===== src/rtl/common_valid_to_ready_fifo_if.sv =====
// Write/read handshake bundle for common_valid_to_ready_fifo.
// The slave modport is the FIFO side; master is the producer/consumer side.
interface common_valid_to_ready_fifo_if #(
  parameter int NB_DATA = 8,
  parameter int DEPTH   = 8
);
  localparam int NB_COUNT = $clog2(DEPTH + 1);

  logic [NB_DATA-1:0]  i_data_in;
  logic                i_valid;
  logic [NB_DATA-1:0]  o_data_out;
  logic                o_valid;
  logic                i_ready;
  logic [NB_COUNT-1:0] o_count;
  logic                o_almost_full;
  logic                o_overflow;
  logic                i_clear_ovf;

  modport master (
    output i_data_in, i_valid, i_ready, i_clear_ovf,
    input  o_data_out, o_valid, o_count, o_almost_full, o_overflow
  );

  modport slave (
    input  i_data_in, i_valid, i_ready, i_clear_ovf,
    output o_data_out, o_valid, o_count, o_almost_full, o_overflow
  );
endinterface


===== src/rtl/common_valid_to_ready_fifo.sv =====
// First-word-fall-through FIFO; push-to-output latency 1 cycle, status outputs are flop-only.
// No upstream backpressure: writes to a full queue without a pop are dropped;
// COMMON_FIFO_OVF_FLAG_EN adds the sticky o_overflow flag (tied 0 otherwise).
module common_valid_to_ready_fifo #(
  parameter int NB_DATA        = 8,
  parameter int DEPTH          = 8,
  parameter int ALMOST_FULL_TH = 6
) (
  input  logic                          i_clock,
  input  logic                          i_reset_n,
  common_valid_to_ready_fifo_if.slave   bus
);
  localparam int NB_PTR   = $clog2(DEPTH);
  localparam int NB_COUNT = $clog2(DEPTH + 1);

  logic [NB_DATA-1:0]  mem_q [DEPTH];
  logic [NB_PTR-1:0]   wr_ptr_q, wr_ptr_d;
  logic [NB_PTR-1:0]   rd_ptr_q, rd_ptr_d;
  logic [NB_COUNT-1:0] count_q, count_d;
  logic                push;
  logic                pop;

  always_comb begin
    pop      = (count_q != '0) && bus.i_ready;
    // A full queue still accepts a write when the head leaves on the same edge.
    push     = bus.i_valid && ((count_q != NB_COUNT'(DEPTH)) || pop);
    wr_ptr_d = wr_ptr_q;
    rd_ptr_d = rd_ptr_q;
    count_d  = count_q;
    if (push) wr_ptr_d = wr_ptr_q + NB_PTR'(1);
    if (pop)  rd_ptr_d = rd_ptr_q + NB_PTR'(1);
    if (push && !pop)      count_d = count_q + NB_COUNT'(1);
    else if (pop && !push) count_d = count_q - NB_COUNT'(1);
  end

  always_ff @(posedge i_clock or negedge i_reset_n) begin
    if (!i_reset_n) begin
      wr_ptr_q <= '0;
      rd_ptr_q <= '0;
      count_q  <= '0;
    end else begin
      wr_ptr_q <= wr_ptr_d;
      rd_ptr_q <= rd_ptr_d;
      count_q  <= count_d;
    end
  end

  always_ff @(posedge i_clock) begin
    if (push) mem_q[wr_ptr_q] <= bus.i_data_in;
  end

  assign bus.o_data_out    = mem_q[rd_ptr_q];
  assign bus.o_valid       = (count_q != '0);
  assign bus.o_count       = count_q;
  assign bus.o_almost_full = (count_q >= NB_COUNT'(ALMOST_FULL_TH));

`ifdef COMMON_FIFO_OVF_FLAG_EN
  logic drop;
  logic ovf_q, ovf_d;

  always_comb begin
    drop  = bus.i_valid && !push;
    ovf_d = ovf_q;
    if (drop)                 ovf_d = 1'b1;
    else if (bus.i_clear_ovf) ovf_d = 1'b0;
  end

  always_ff @(posedge i_clock or negedge i_reset_n) begin
    if (!i_reset_n) ovf_q <= 1'b0;
    else            ovf_q <= ovf_d;
  end

  assign bus.o_overflow = ovf_q;
`else
  logic unused_clear_ovf;
  assign unused_clear_ovf = bus.i_clear_ovf;
  assign bus.o_overflow   = 1'b0;
`endif
endmodule


===== src/flat_wrapper.sv =====
// flat-port wrapper written by rule: the top's interface ports become plain ports
module common_valid_to_ready_fifo_flat 
#(
  parameter int NB_DATA        = 8,
  parameter int DEPTH          = 8,
  parameter int ALMOST_FULL_TH = 6
)
  (i_clock, i_reset_n, bus_i_data_in, bus_i_valid, bus_i_ready, bus_i_clear_ovf, bus_o_data_out, bus_o_valid, bus_o_count, bus_o_almost_full, bus_o_overflow);
  common_valid_to_ready_fifo_if #(.NB_DATA(NB_DATA), .DEPTH(DEPTH)) bus_i ();
  input  logic i_clock;
  input  logic i_reset_n;
  input wire logic [$bits(bus_i.i_data_in)-1:0] bus_i_data_in;
  input wire logic [$bits(bus_i.i_valid)-1:0] bus_i_valid;
  input wire logic [$bits(bus_i.i_ready)-1:0] bus_i_ready;
  input wire logic [$bits(bus_i.i_clear_ovf)-1:0] bus_i_clear_ovf;
  output wire logic [$bits(bus_i.o_data_out)-1:0] bus_o_data_out;
  output wire logic [$bits(bus_i.o_valid)-1:0] bus_o_valid;
  output wire logic [$bits(bus_i.o_count)-1:0] bus_o_count;
  output wire logic [$bits(bus_i.o_almost_full)-1:0] bus_o_almost_full;
  output wire logic [$bits(bus_i.o_overflow)-1:0] bus_o_overflow;
  assign bus_i.i_data_in = bus_i_data_in;
  assign bus_i.i_valid = bus_i_valid;
  assign bus_i.i_ready = bus_i_ready;
  assign bus_i.i_clear_ovf = bus_i_clear_ovf;
  assign bus_o_data_out = bus_i.o_data_out;
  assign bus_o_valid = bus_i.o_valid;
  assign bus_o_count = bus_i.o_count;
  assign bus_o_almost_full = bus_i.o_almost_full;
  assign bus_o_overflow = bus_i.o_overflow;
  common_valid_to_ready_fifo #(.NB_DATA(NB_DATA), .DEPTH(DEPTH), .ALMOST_FULL_TH(ALMOST_FULL_TH)) u_core (.i_clock(i_clock), .i_reset_n(i_reset_n), .bus(bus_i));
endmodule

===== config.mk =====
export PLATFORM = asap7
export DESIGN_NAME = common_valid_to_ready_fifo_flat
export DESIGN_NICKNAME = d
export VERILOG_FILES = /design/src/rtl/common_valid_to_ready_fifo_if.sv /design/src/rtl/common_valid_to_ready_fifo.sv /design/src/flat_wrapper.sv
export SDC_FILE = /design/constraint.sdc
export NUM_CORES = 1
export LEC_CHECK = 0
export BUFFER_PORTS_ARGS = -buffer_cell BUFx2_ASAP7_75t_R
export CAP_MARGIN = 20
export CORE_MARGIN = 1
export CORE_UTILIZATION = 25
export CORNER = TC
export DETAILED_ROUTE_END_ITERATION = 10
export GPL_TIMING_DRIVEN = 0
export RECOVER_POWER = 50
export SLEW_MARGIN = 20
export SYNTH_ARGS = -nofsm -noshare
export SYNTH_HDL_FRONTEND = slang
export SYNTH_SLANG_ARGS = --single-unit

===== constraint.sdc =====
# times in ps, capacitances in fF
create_clock -name i_clock -period 720 [get_ports i_clock]
set_input_delay 72 -clock i_clock [delete_from_list [all_inputs] [get_ports i_clock]]
set_output_delay 72 -clock i_clock [all_outputs]
set_load 2 [all_outputs]

==> impl_metrics.py, run 1 <==
metrics = {
    "final_layout": {
        "nets": 490,
        "area_growth_pct": 11.7,
        "final_cell_area_um2": 61.9,
        "final_cells": 590,
        "final_cell_mix": "DFFHQNx1 (64), BUFx2 (54), AO21x1 (53), INVx1 (52), AND3x1 (46)",
        "final_common_cell": "DFFHQNx1",
        "drive_gt1_share_pct": 32.4,
        "n_antenna_cell": 0,
    },
    "clock_tree": {
        "cts-root-buf": "BUFx4",
        "cts_buffer_depth": 2,
        "cts-buffers-inserted": 9,
        "clock-sinks": 74,
        "h-tree-depth": 3,
        "tritoncts": "built",
        "clk_pin_slew_ps": 25,
        "cts_setup_buffers": 0,
        "clock_latency_ps": 64,
    },
    "global_routing": {
        "grt_pass1_wl_um": 1900,
        "first_global_vias": 3526,
        "grt_max_degree": 14,
        "grt-ovfl-total": 0,
        "grt_usage_pct": 5.41,
    },
    "route": {
        "route.vias.total": 4038,
        "drt_wl_total_um": 1240,
        "drt_first_iter_violations": 104,
        "final_antenna_net_count": 0,
        "drc": 0,
        "firstDrtPassIters": 3,
        "vias_per_cell": 6.84,
        "wl_per_cell_um": 2.11,
    },
    "power": {
        "p_per_area_nw_per_um2": 11300,
        "peakVddDrop_mv": 2.85,
        "p_leak_nw": 49.8,
    },
    "synthesis": {
        "netlist_area_um2": 55.4,
        "synthArstFlopShare_pct": 13.5,
        "ys.flop_type": "DFFHQNx1",
        "synth_seq_cells": 74,
        "ys_seq_area_share_pct": 40.5,
        "ys_warn_count": 1,
        "syn_avg_cell_area_um2": 0.129,
        "synthCells": 431,
        "yosysUniqueCellTypes": 32,
    },
    "setup_path": {
        "crit_required_ps": 648,
        "slowest_stage": "DFFASRHQNx1",
        "criticalPathCategory": "reg2out",
        "path_cells": "BUFx2, BUFx2, NAND2x1, OA211x2, AO21x1, OA21x2, BUFx2",
        "cp_top_family": "buffers and inverters",
        "worst-endpoint-arrival_ps": 331,
        "worst-path-stages": 7,
        "slowest_delay_ps": 57,
        "cp_common_cell": "BUFx2",
        "r2r-start": "u_core.bus.o_count[0]",
        "r2r_slack_ps": 396,
        "critPathBufInv": 3,
        "reg2reg_depth": 6,
        "reg2reg_to": "u_core.mem_q[2][2]",
        "startpoint_type": "register",
        "critPathCaptureType": "output port",
        "cp_max_fo": 10,
    },
    "timing": {
        "maxSlewViolCount": 0,
        "skew_ps": 3.94,
        "setup_tns_ps": 0,
        "tightest_slew_ps": 71.0,
        "relSlewSlack_pct": 77.8,
        "rsz0062_at_grt": "no",
        "max_freq_ghz": 2.48,
        "finalSetupViolCount": 0,
        "finalHoldViolations": 0,
        "finalCritPeriodShare_pct": 56.0,
        "fin_crit_ps": 403,
    },
    "min_path": {
        "hold_class": "in2async",
    },
    "place": {
        "dp_hpwl_um": 913,
        "dpl-instance-area_um2": 60.8,
        "routabilityCongestion": 0.582,
        "dp_cells": 573,
        "port_buffers": 25,
    },
    "floorplanning": {
        "num_rows": 54,
        "die-width_um": 16.9,
        "initial_utilization_pct": 25.6,
        "coreArea_um2": 217,
        "die_y_um": 16.9,
        "io_pins": 28,
        "dieArea_um2": 285,
    },
    "job": {
        "maxCapViolations": 0,
    },
    "run_status": {
        "status": "complete, no violations",
    },
}
## power by group
part,switching [W],internal (W),leakage (nW)
logic,0.000152,0.000173,30.1
clock network,0.0000464,0.0000594,3.21
registers,0.0000425,0.000228,16.5
## state kept, by name, summed over array words and instances (netlist names)
signal              cells
u_core.bus.o_count      4
u_core.mem_q           64
u_core.rd_ptr_q         3
u_core.wr_ptr_q         3
## timing repair
action | in CTS | in global routing
hold buffers | 0 | 1
resized for setup | 0 | 0
hold endpoints to repair | 0 | 2
## layer usage
layer	global-route usage (%)	wire length (um)	share of wire [%]
M7	0	0	0
M2	13.3	526	42
M6	0	0	0
M3	9.94	564	45
M4	1.82	122	9.8
M5	1.47	28	2.3
## cell type report
type / instances / area [um2]
clock inverter: 3 / 0.277
tap: 108 / 3.15
inverter: 53 / 2.36
fill: 979 / 155
buffer: 29 / 2.32
tie: 11 / 0.481
sequential: 74 / 22.5
clock buffer: 13 / 2.07
timing repair buffer: 26 / 1.90
multi-input combinational: 273 / 26.9
## cells in the mapped netlist, drive strengths merged (7+ instances only)
library cell / count / share of area, %
NOR2: 11 / 1.7
DFFHQN: 64 / 34
DFFASRHQN: 10 / 6.8
NAND2: 31 / 5.4
INV: 53 / 4.4
AOI21: 26 / 5.5
OA211: 25 / 5.3
AND4: 7 / 1.3
OA21: 9 / 1.7
AND2: 9 / 1.7
OR3: 11 / 1.7
AND3: 46 / 7.3
AO21: 83 / 14
BUF: 29 / 6.0
## through the flow
| step | hold slack, ps | utilization [%] | total power (W) | setup slack (ps) |
|---|---|---|---|---|
| finish | 18.6 | 28.6 | 0.000702 | 317 |
| floorplan | 50.8 | - | 0.000542 | 425 |
| global route | 15.0 | 28.6 | 0.000726 | 305 |
| detailed placement | 65.3 | 28.1 | 0.000604 | 389 |
| global placement | 65.1 | 28.1 | 0.000599 | 391 |
| CTS | 2.19 | 29.2 | 0.000705 | 313 |
## kinds of logic after synthesis
family                    after synthesis  share of synthesized area [%]
AOI/OAI and AO/OA                     148                           27.5
and+or+nand+nor                       121                           20.3
buffers and inverters                  82                           10.4
DFF                                    74                           40.5
xor gates and xnor gates                4                           1.16
other                                   2                          0.158
## worst max path at each step
stage / from / endpoint
finish: u_core.rd_ptr_q[1] / bus_o_data_out[3]
global route: u_core.rd_ptr_q[1] / bus_o_data_out[3]
CTS: u_core.rd_ptr_q[1] / bus_o_data_out[3]
detailed placement: u_core.rd_ptr_q[1] / bus_o_data_out[3]
global placement: u_core.rd_ptr_q[1] / bus_o_data_out[3]
floorplan: u_core.rd_ptr_q[1] / bus_o_data_out[7]
Note: power is estimated with default switching activity, not from simulation.
==> inputs of run 2 (changes only) <==
Settings changed: ABC_AREA from default to 1.
Clock period 720 ps to 420 ps, I/O delays scaled along.
==> run 2 against run 1 <==
Effect of this change: sequential share of layout area up 1.1 points; setup slack worse by 300 ps; synthesized area down 4.6%; global-route usage down 0.65 points; wire length down 16%; cell count down 7.1%; flip-flop and latch count unchanged; hold slack worse by 16 ps.
==> impl_metrics.py, run 2 <==
metrics = {
    "clock_tree": {
        "clock_latency_ps": 64,
        "cts-root-buf": "BUFx4",
        "cts_buffer_depth": 2,
        "clock-sinks": 74,
        "tritoncts": "built",
        "clk_pin_slew_ps": 24,
        "h-tree-depth": 3,
        "cts-buffers-inserted": 9,
    },
    "synthesis": {
        "syn_avg_cell_area_um2": 0.136,
        "ys.flop_type": "DFFHQNx1",
        "netlist_area_um2": 52.9,
        "ys_warn_count": 1,
        "synth_commonest_cells": "NOR2x1 (71), AO21x1 (68), DFFHQNx1 (64)",
        "netlist.area_leader.share_pct": 35.3,
        "synth_area_leaders": "DFFHQNx1 (35%), NOR2x1 (12%), AO21x1 (11%)",
        "yosys.area.top_type": "DFFHQNx1",
        "synthArstFlopShare_pct": 13.5,
        "yosysMostFrequentCell": "NOR2x1",
        "yosysUniqueCellTypes": 32,
        "synth_seq_cells": 74,
        "ys_seq_area_share_pct": 42.5,
        "synthCells": 390,
    },
    "route": {
        "drt_first_iter_violations": 107,
        "final_antenna_net_count": 0,
        "firstDrtPassIters": 4,
        "wl_per_cell_um": 1.90,
        "drc": 0,
        "m4RoutedLength_um": 66,
        "vias_per_cell": 6.13,
        "route.vias.total": 3360,
        "drt-m2-wl_um": 471,
        "m3WireLength_um": 480,
        "drt_wl_total_um": 1040,
    },
    "final_layout": {
        "final_cells": 548,
        "fillers": 916,
        "nets": 450,
        "area_growth_pct": 13.8,
        "final_core_util_pct": 29.0,
        "final_cell_area_um2": 60.1,
        "drive_gt1_share_pct": 24.7,
        "final_cell_mix": "NOR2x1 (72), AO21x1 (68), DFFHQNx1 (64), INVx1 (46), BUFx2 (44)",
        "regMostFlops": "u_core.mem_q",
        "n_antenna_cell": 0,
        "largest_reg_flops": 64,
        "final_common_cell": "NOR2x1",
    },
    "timing": {
        "finalSetupViolCount": 0,
        "finalCritPeriodShare_pct": 95.2,
        "skew_ps": 4.59,
        "relSlewSlack_pct": 77.0,
        "fin_crit_ps": 400,
        "maxSlewViolCount": 0,
        "tightest_slew_ps": 73.5,
        "rsz0062_at_grt": "no",
        "max_freq_ghz": 2.50,
        "finalHoldViolations": 0,
        "setup_tns_ps": 0,
    },
    "run_status": {
        "status": "complete, no violations",
    },
    "global_routing": {
        "grt-ovfl-total": 0,
        "first_global_vias": 3113,
        "grt_max_degree": 14,
        "grt_usage_pct": 4.76,
        "grt_pass1_wl_um": 1640,
    },
    "setup_path": {
        "r2r_slack_ps": 85,
        "crit_required_ps": 378,
        "r2r-start": "u_core.bus.o_count[1]",
        "cp_max_fo": 10,
        "worst-endpoint-arrival_ps": 358,
        "reg2reg_depth": 10,
        "reg2reg_to": "u_core.mem_q[0][6]",
        "criticalPathCategory": "reg2out",
        "critPathCaptureType": "output port",
        "startpoint_type": "register",
    },
    "floorplanning": {
        "die_y_um": 16.5,
        "die-width_um": 16.5,
        "initial_utilization_pct": 25.5,
        "num_rows": 53,
        "coreArea_um2": 207,
        "dieArea_um2": 274,
        "io_pins": 28,
    },
    "power": {
        "p_comb_share_pct": 46.4,
        "power.share.sequential_pct": 38.6,
        "p_per_area_nw_per_um2": 21200,
        "clkPwrFrac_pct": 14.9,
        "peakVddDrop_mv": 4.28,
        "design_power_total_w": 0.00128,
        "p_int_w": 0.000824,
        "p_leak_nw": 45.8,
        "switching_share_pct": 35.5,
        "p_sw_w": 0.000453,
    },
    "place": {
        "port_buffers": 25,
        "dp_hpwl_um": 775,
        "dpl-instance-area_um2": 58.2,
        "routabilityCongestion": 0.539,
        "dp_cells": 530,
    },
    "job": {
        "maxCapViolations": 0,
    },
    "min_path": {
        "hold_class": "in2async",
    },
}
run 2: worst max-delay path, cell delays in order, from the launching register on:
cell         delay [ps]
DFFASRHQNx1          60
BUFx2                37
INVx3                32
NOR2x1               31
BUFx2                40
AO221x1              39
OA22x2               27
BUFx2                22
run 2: logic make-up (layout without fill, tap and decap cells):
kind of cell               after synthesis  in the layout  share of synthesized area, %
buffers and inverters                   73            116                          10.9
and+or+nand+nor                         98             98                          17.2
AOI/OAI and AO/OA                      135            135                          26.8
other                                    2             11                         0.165
xor gates and xnor gates                 7              7                          2.15
DFF                                     74             74                          42.5
adders and majority gates                1              1                         0.248
run 2: how the worst max path moves through the flow:
stage                                startpoint                    end  slack [ps]  cells past startpoint
final                        u_core.rd_ptr_q[0]      bus_o_data_out[1]          20                      7
after global placement       u_core.rd_ptr_q[0]      bus_o_data_out[1]          87                      7
after detailed placement     u_core.rd_ptr_q[0]      bus_o_data_out[1]          83                      7
after floorplan           u_core.bus.o_count[2]  u_core.bus.o_count[2]         135                      6
after CTS                    u_core.rd_ptr_q[0]      bus_o_data_out[1]          10                      7
after global routing         u_core.rd_ptr_q[0]      bus_o_data_out[1]           4                      7
run 2: metal layers:
layer  part of all wire [%]  vias up  track usage [%]
M2                       45     1844             11.5
M7                        0        -                0
M5                      2.0        0             1.40
M3                       46      129             8.83
M4                      6.3       18             1.62
M6                        0        0                0
M1                        -     1369                -
run 2: timing repair:
item | CTS | global route
hold endpoints to repair | 10 | 0
gates resized for setup | 0 | 1
setup endpoints to repair | 0 | 7
setup buffers | 0 | 0
hold buffers | 2 | 0
run 2: stage by stage:
step	hold slack (ps)	worst slack, ps
floorplan	20.8	135
global placement	45.4	86.6
detailed placement	46.2	83.4
CTS	2.41	9.62
global route	1.21	3.84
finish	2.91	20.3
run 2: power groups by stage:
stage | Clock, W | Sequential [W] | Combinational [W]
after floorplan | 0 | 0.000495 | 0.000512
after global placement | 0 | 0.000504 | 0.000605
after detailed placement | 0 | 0.000506 | 0.000609
after CTS | 0.000193 | 0.000497 | 0.000612
after global routing | 0.000200 | 0.000502 | 0.000626
final | 0.000191 | 0.000493 | 0.000593
run 2: area by class of cell:
class	instances	area [um2]	area share [%]
sequential	74	22.5	37.3
clock inverter	2	0.394	0.655
tap	106	3.09	5.14
clock buffer	14	2.32	3.85
inverter	48	2.19	3.64
tie	11	0.481	0.800
timing repair buffer	27	1.97	3.27
multi-input combinational	241	24.4	40.5
buffer	25	2.87	4.78
==> inputs of run 3 (changes only) <==
--- a/config.mk
+++ b/config.mk
@@ -10,5 +10,6 @@
 export CAP_MARGIN = 20
-export CORE_MARGIN = 1
+export CORE_MARGIN = 1.5
 export CORE_UTILIZATION = 25
 export CORNER = TC
+export CTS_BUF_LIST = BUFx16f_ASAP7_75t_R
 export DETAILED_ROUTE_END_ITERATION = 10
==> constraint.sdc (replaced) <==
# times in ps, capacitances in fF
create_clock -name i_clock -period 420 [get_ports i_clock]
set_input_delay 0 -clock i_clock [delete_from_list [all_inputs] [get_ports i_clock]]
set_output_delay 0 -clock i_clock [all_outputs]
set_load 2 [all_outputs]
==> run 3 against run 2 <==
Effect of this change: clock-buffer cell count down 3; critical path depth rose by 1; combinational power is 0.7% lower; global-route usage fell by 0.60 points; core utilization is 0.68 points higher; maximum frequency is 16% higher; hold slack worse by 2.8 ps.
==> impl_metrics.py, run 3 (synthesized netlist as in run 2, its figures left out) <==
metrics = {
    "global_routing": {
        "grt_usage_pct": 4.16,
        "grt-ovfl-total": 0,
        "grt_max_degree": 14,
        "first_global_vias": 3197,
        "grt_pass1_wl_um": 1600,
    },
    "setup_path": {
        "slowest_delay_ps": 88,
        "startpoint_type": "register",
        "criticalPathCategory": "reg2reg",
        "crit_required_ps": 464,
        "reg2reg_depth": 8,
        "cp_max_fo": 10,
        "worst-endpoint-arrival_ps": 390,
        "r2r-start": "u_core.bus.o_count[2]",
        "r2r_slack_ps": 74,
        "critPathCaptureType": "register",
        "slowest_stage": "DFFASRHQNx1",
        "reg2reg_to": "u_core.mem_q[3][7]",
        "path_cells": "NAND3x2, OAI21x1, NOR2x1, AND3x1, BUFx2, BUFx2, NOR2x1, AO21x2",
    },
    "floorplanning": {
        "io_pins": 28,
        "die_y_um": 17.5,
        "dieArea_um2": 308,
        "num_rows": 53,
        "initial_utilization_pct": 25.4,
        "die-width_um": 17.5,
        "coreArea_um2": 208,
    },
    "clock_tree": {
        "cts-root-buf": "BUFx16f",
        "tritoncts": "built",
        "clock-sinks": 74,
        "cts_setup_buffers": 0,
        "h-tree-depth": 3,
        "clk_pin_slew_ps": 11,
        "cts_buffer_depth": 2,
        "cts-buffers-inserted": 9,
        "clock_latency_ps": 48,
    },
    "timing": {
        "skew_ps": 3.94,
        "relSlewSlack_pct": 75.2,
        "finalHoldViolations": 0,
        "maxSlewViolCount": 0,
        "fin_crit_ps": 346,
        "setup_tns_ps": 0,
        "max_freq_ghz": 2.89,
        "tightest_slew_ps": 79.4,
        "finalWorstSetupSlack_ps": 74.0,
        "rsz0062_at_grt": "no",
        "finalSetupViolCount": 0,
        "fin_hold_ws_ps": 0.102,
        "finalCritPeriodShare_pct": 82.4,
    },
    "power": {
        "p_leak_nw": 48.0,
        "peakVddDrop_mv": 4.73,
        "p_per_area_nw_per_um2": 22100,
    },
    "route": {
        "drt-m2-wl_um": 443,
        "m4RoutedLength_um": 49,
        "drc": 0,
        "drt_first_iter_violations": 124,
        "highest_layer": "M5",
        "m3WireLength_um": 492,
        "vias_per_cell": 6.16,
        "drt_wl_total_um": 1030,
        "wl_per_cell_um": 1.84,
        "route.vias.total": 3435,
        "firstDrtPassIters": 4,
        "final_antenna_net_count": 0,
    },
    "place": {
        "routabilityCongestion": 0.553,
        "dp_hpwl_um": 762,
        "dp_slack_ps": 112,
        "port_buffers": 25,
    },
    "final_layout": {
        "n_antenna_cell": 0,
        "final_core_util_pct": 29.7,
        "nets": 460,
        "fillers": 947,
        "final_cell_mix": "NOR2x1 (72), AO21x1 (68), DFFHQNx1 (64), BUFx2 (57), INVx1 (46)",
        "drive_gt1_share_pct": 26.5,
        "regMostFlops": "u_core.mem_q",
        "largest_reg_flops": 64,
        "area_growth_pct": 16.9,
        "final_common_cell": "NOR2x1",
    },
    "min_path": {
        "hold_class": "in2async",
    },
    "job": {
        "maxCapViolations": 0,
    },
    "run_status": {
        "status": "complete, no violations",
    },
}
## run 3: cell count changes in the layout (fill, tap and decap cells not counted), sizes merged
cell     before  now
BUF          66   73
CKINVDC       1    0
INV          49   53
## run 3: worst max-delay path by stage
| stage | startpoint | end | slack [ps] | depth (start not counted) |
|---|---|---|---|---|
| 6_report | u_core.bus.o_count[2] | u_core.mem_q[3][7] | 74 | 8 |
| 3_3_place_gp | u_core.bus.o_count[2] | u_core.bus.o_count[2] | 115 | 6 |
| 3_5_place_dp | u_core.bus.o_count[2] | u_core.bus.o_count[2] | 112 | 6 |
| 2_1_floorplan | u_core.bus.o_count[2] | u_core.bus.o_count[2] | 135 | 6 |
| 4_1_cts | u_core.rd_ptr_q[0] | bus_o_data_out[1] | 78 | 7 |
| 5_1_grt | u_core.bus.o_count[2] | u_core.mem_q[3][7] | 62 | 8 |
## run 3: layout make-up
type	count	area, um2	area share [%]
timing repair buffer	37	2.70	4.37
clock buffer	11	3.53	5.71
tap	106	3.09	5.00
tie	11	0.481	0.779
inverter	48	2.17	3.52
sequential	74	22.5	36.3
clock inverter	5	0.379	0.614
buffer	25	2.54	4.11
multi-input combinational	241	24.4	39.6
## run 3: metrics by stage
stage | instances | instance area (um2) | power (W)
floorplan | 399 | 53.3 | 0.00101
global placement | 530 | 58.2 | 0.00111
detailed placement | 530 | 58.2 | 0.00111
CTS | 558 | 63.0 | 0.00139
global route | 558 | 61.8 | 0.00142
finish | 558 | 61.8 | 0.00137
## run 3: timing repair
item                                   CTS  global route
endpoints found under the hold margin   75             0
gates resized for setup                  0             0
hold buffers                            12             0
## run 3: power by group
group / switching (W) / internal, W / total [W]
clock network: 0.0000961 / 0.000184 / 0.000280
registers: 0.0000879 / 0.000410 / 0.000498
logic: 0.000286 / 0.000303 / 0.000589
total: 0.000470 / 0.000897 / 0.00137
## run 3: critical path, delay by kind of cell, from the launching register on
family          cells  cell delay, ps
flops               1              88
simple gates        4             117
buf+inv             2              76
compound gates      2              54
## run 3: routing by layer
| layer | up-vias | GRT usage, % |
|---|---|---|
| M7 | - | 0 |
| M6 | 0 | 0 |
| M5 | 0 | 1.91 |
| M4 | 33 | 0.946 |
| M3 | 99 | 7.94 |
| M2 | 1914 | 9.55 |
| M1 | 1389 | - |
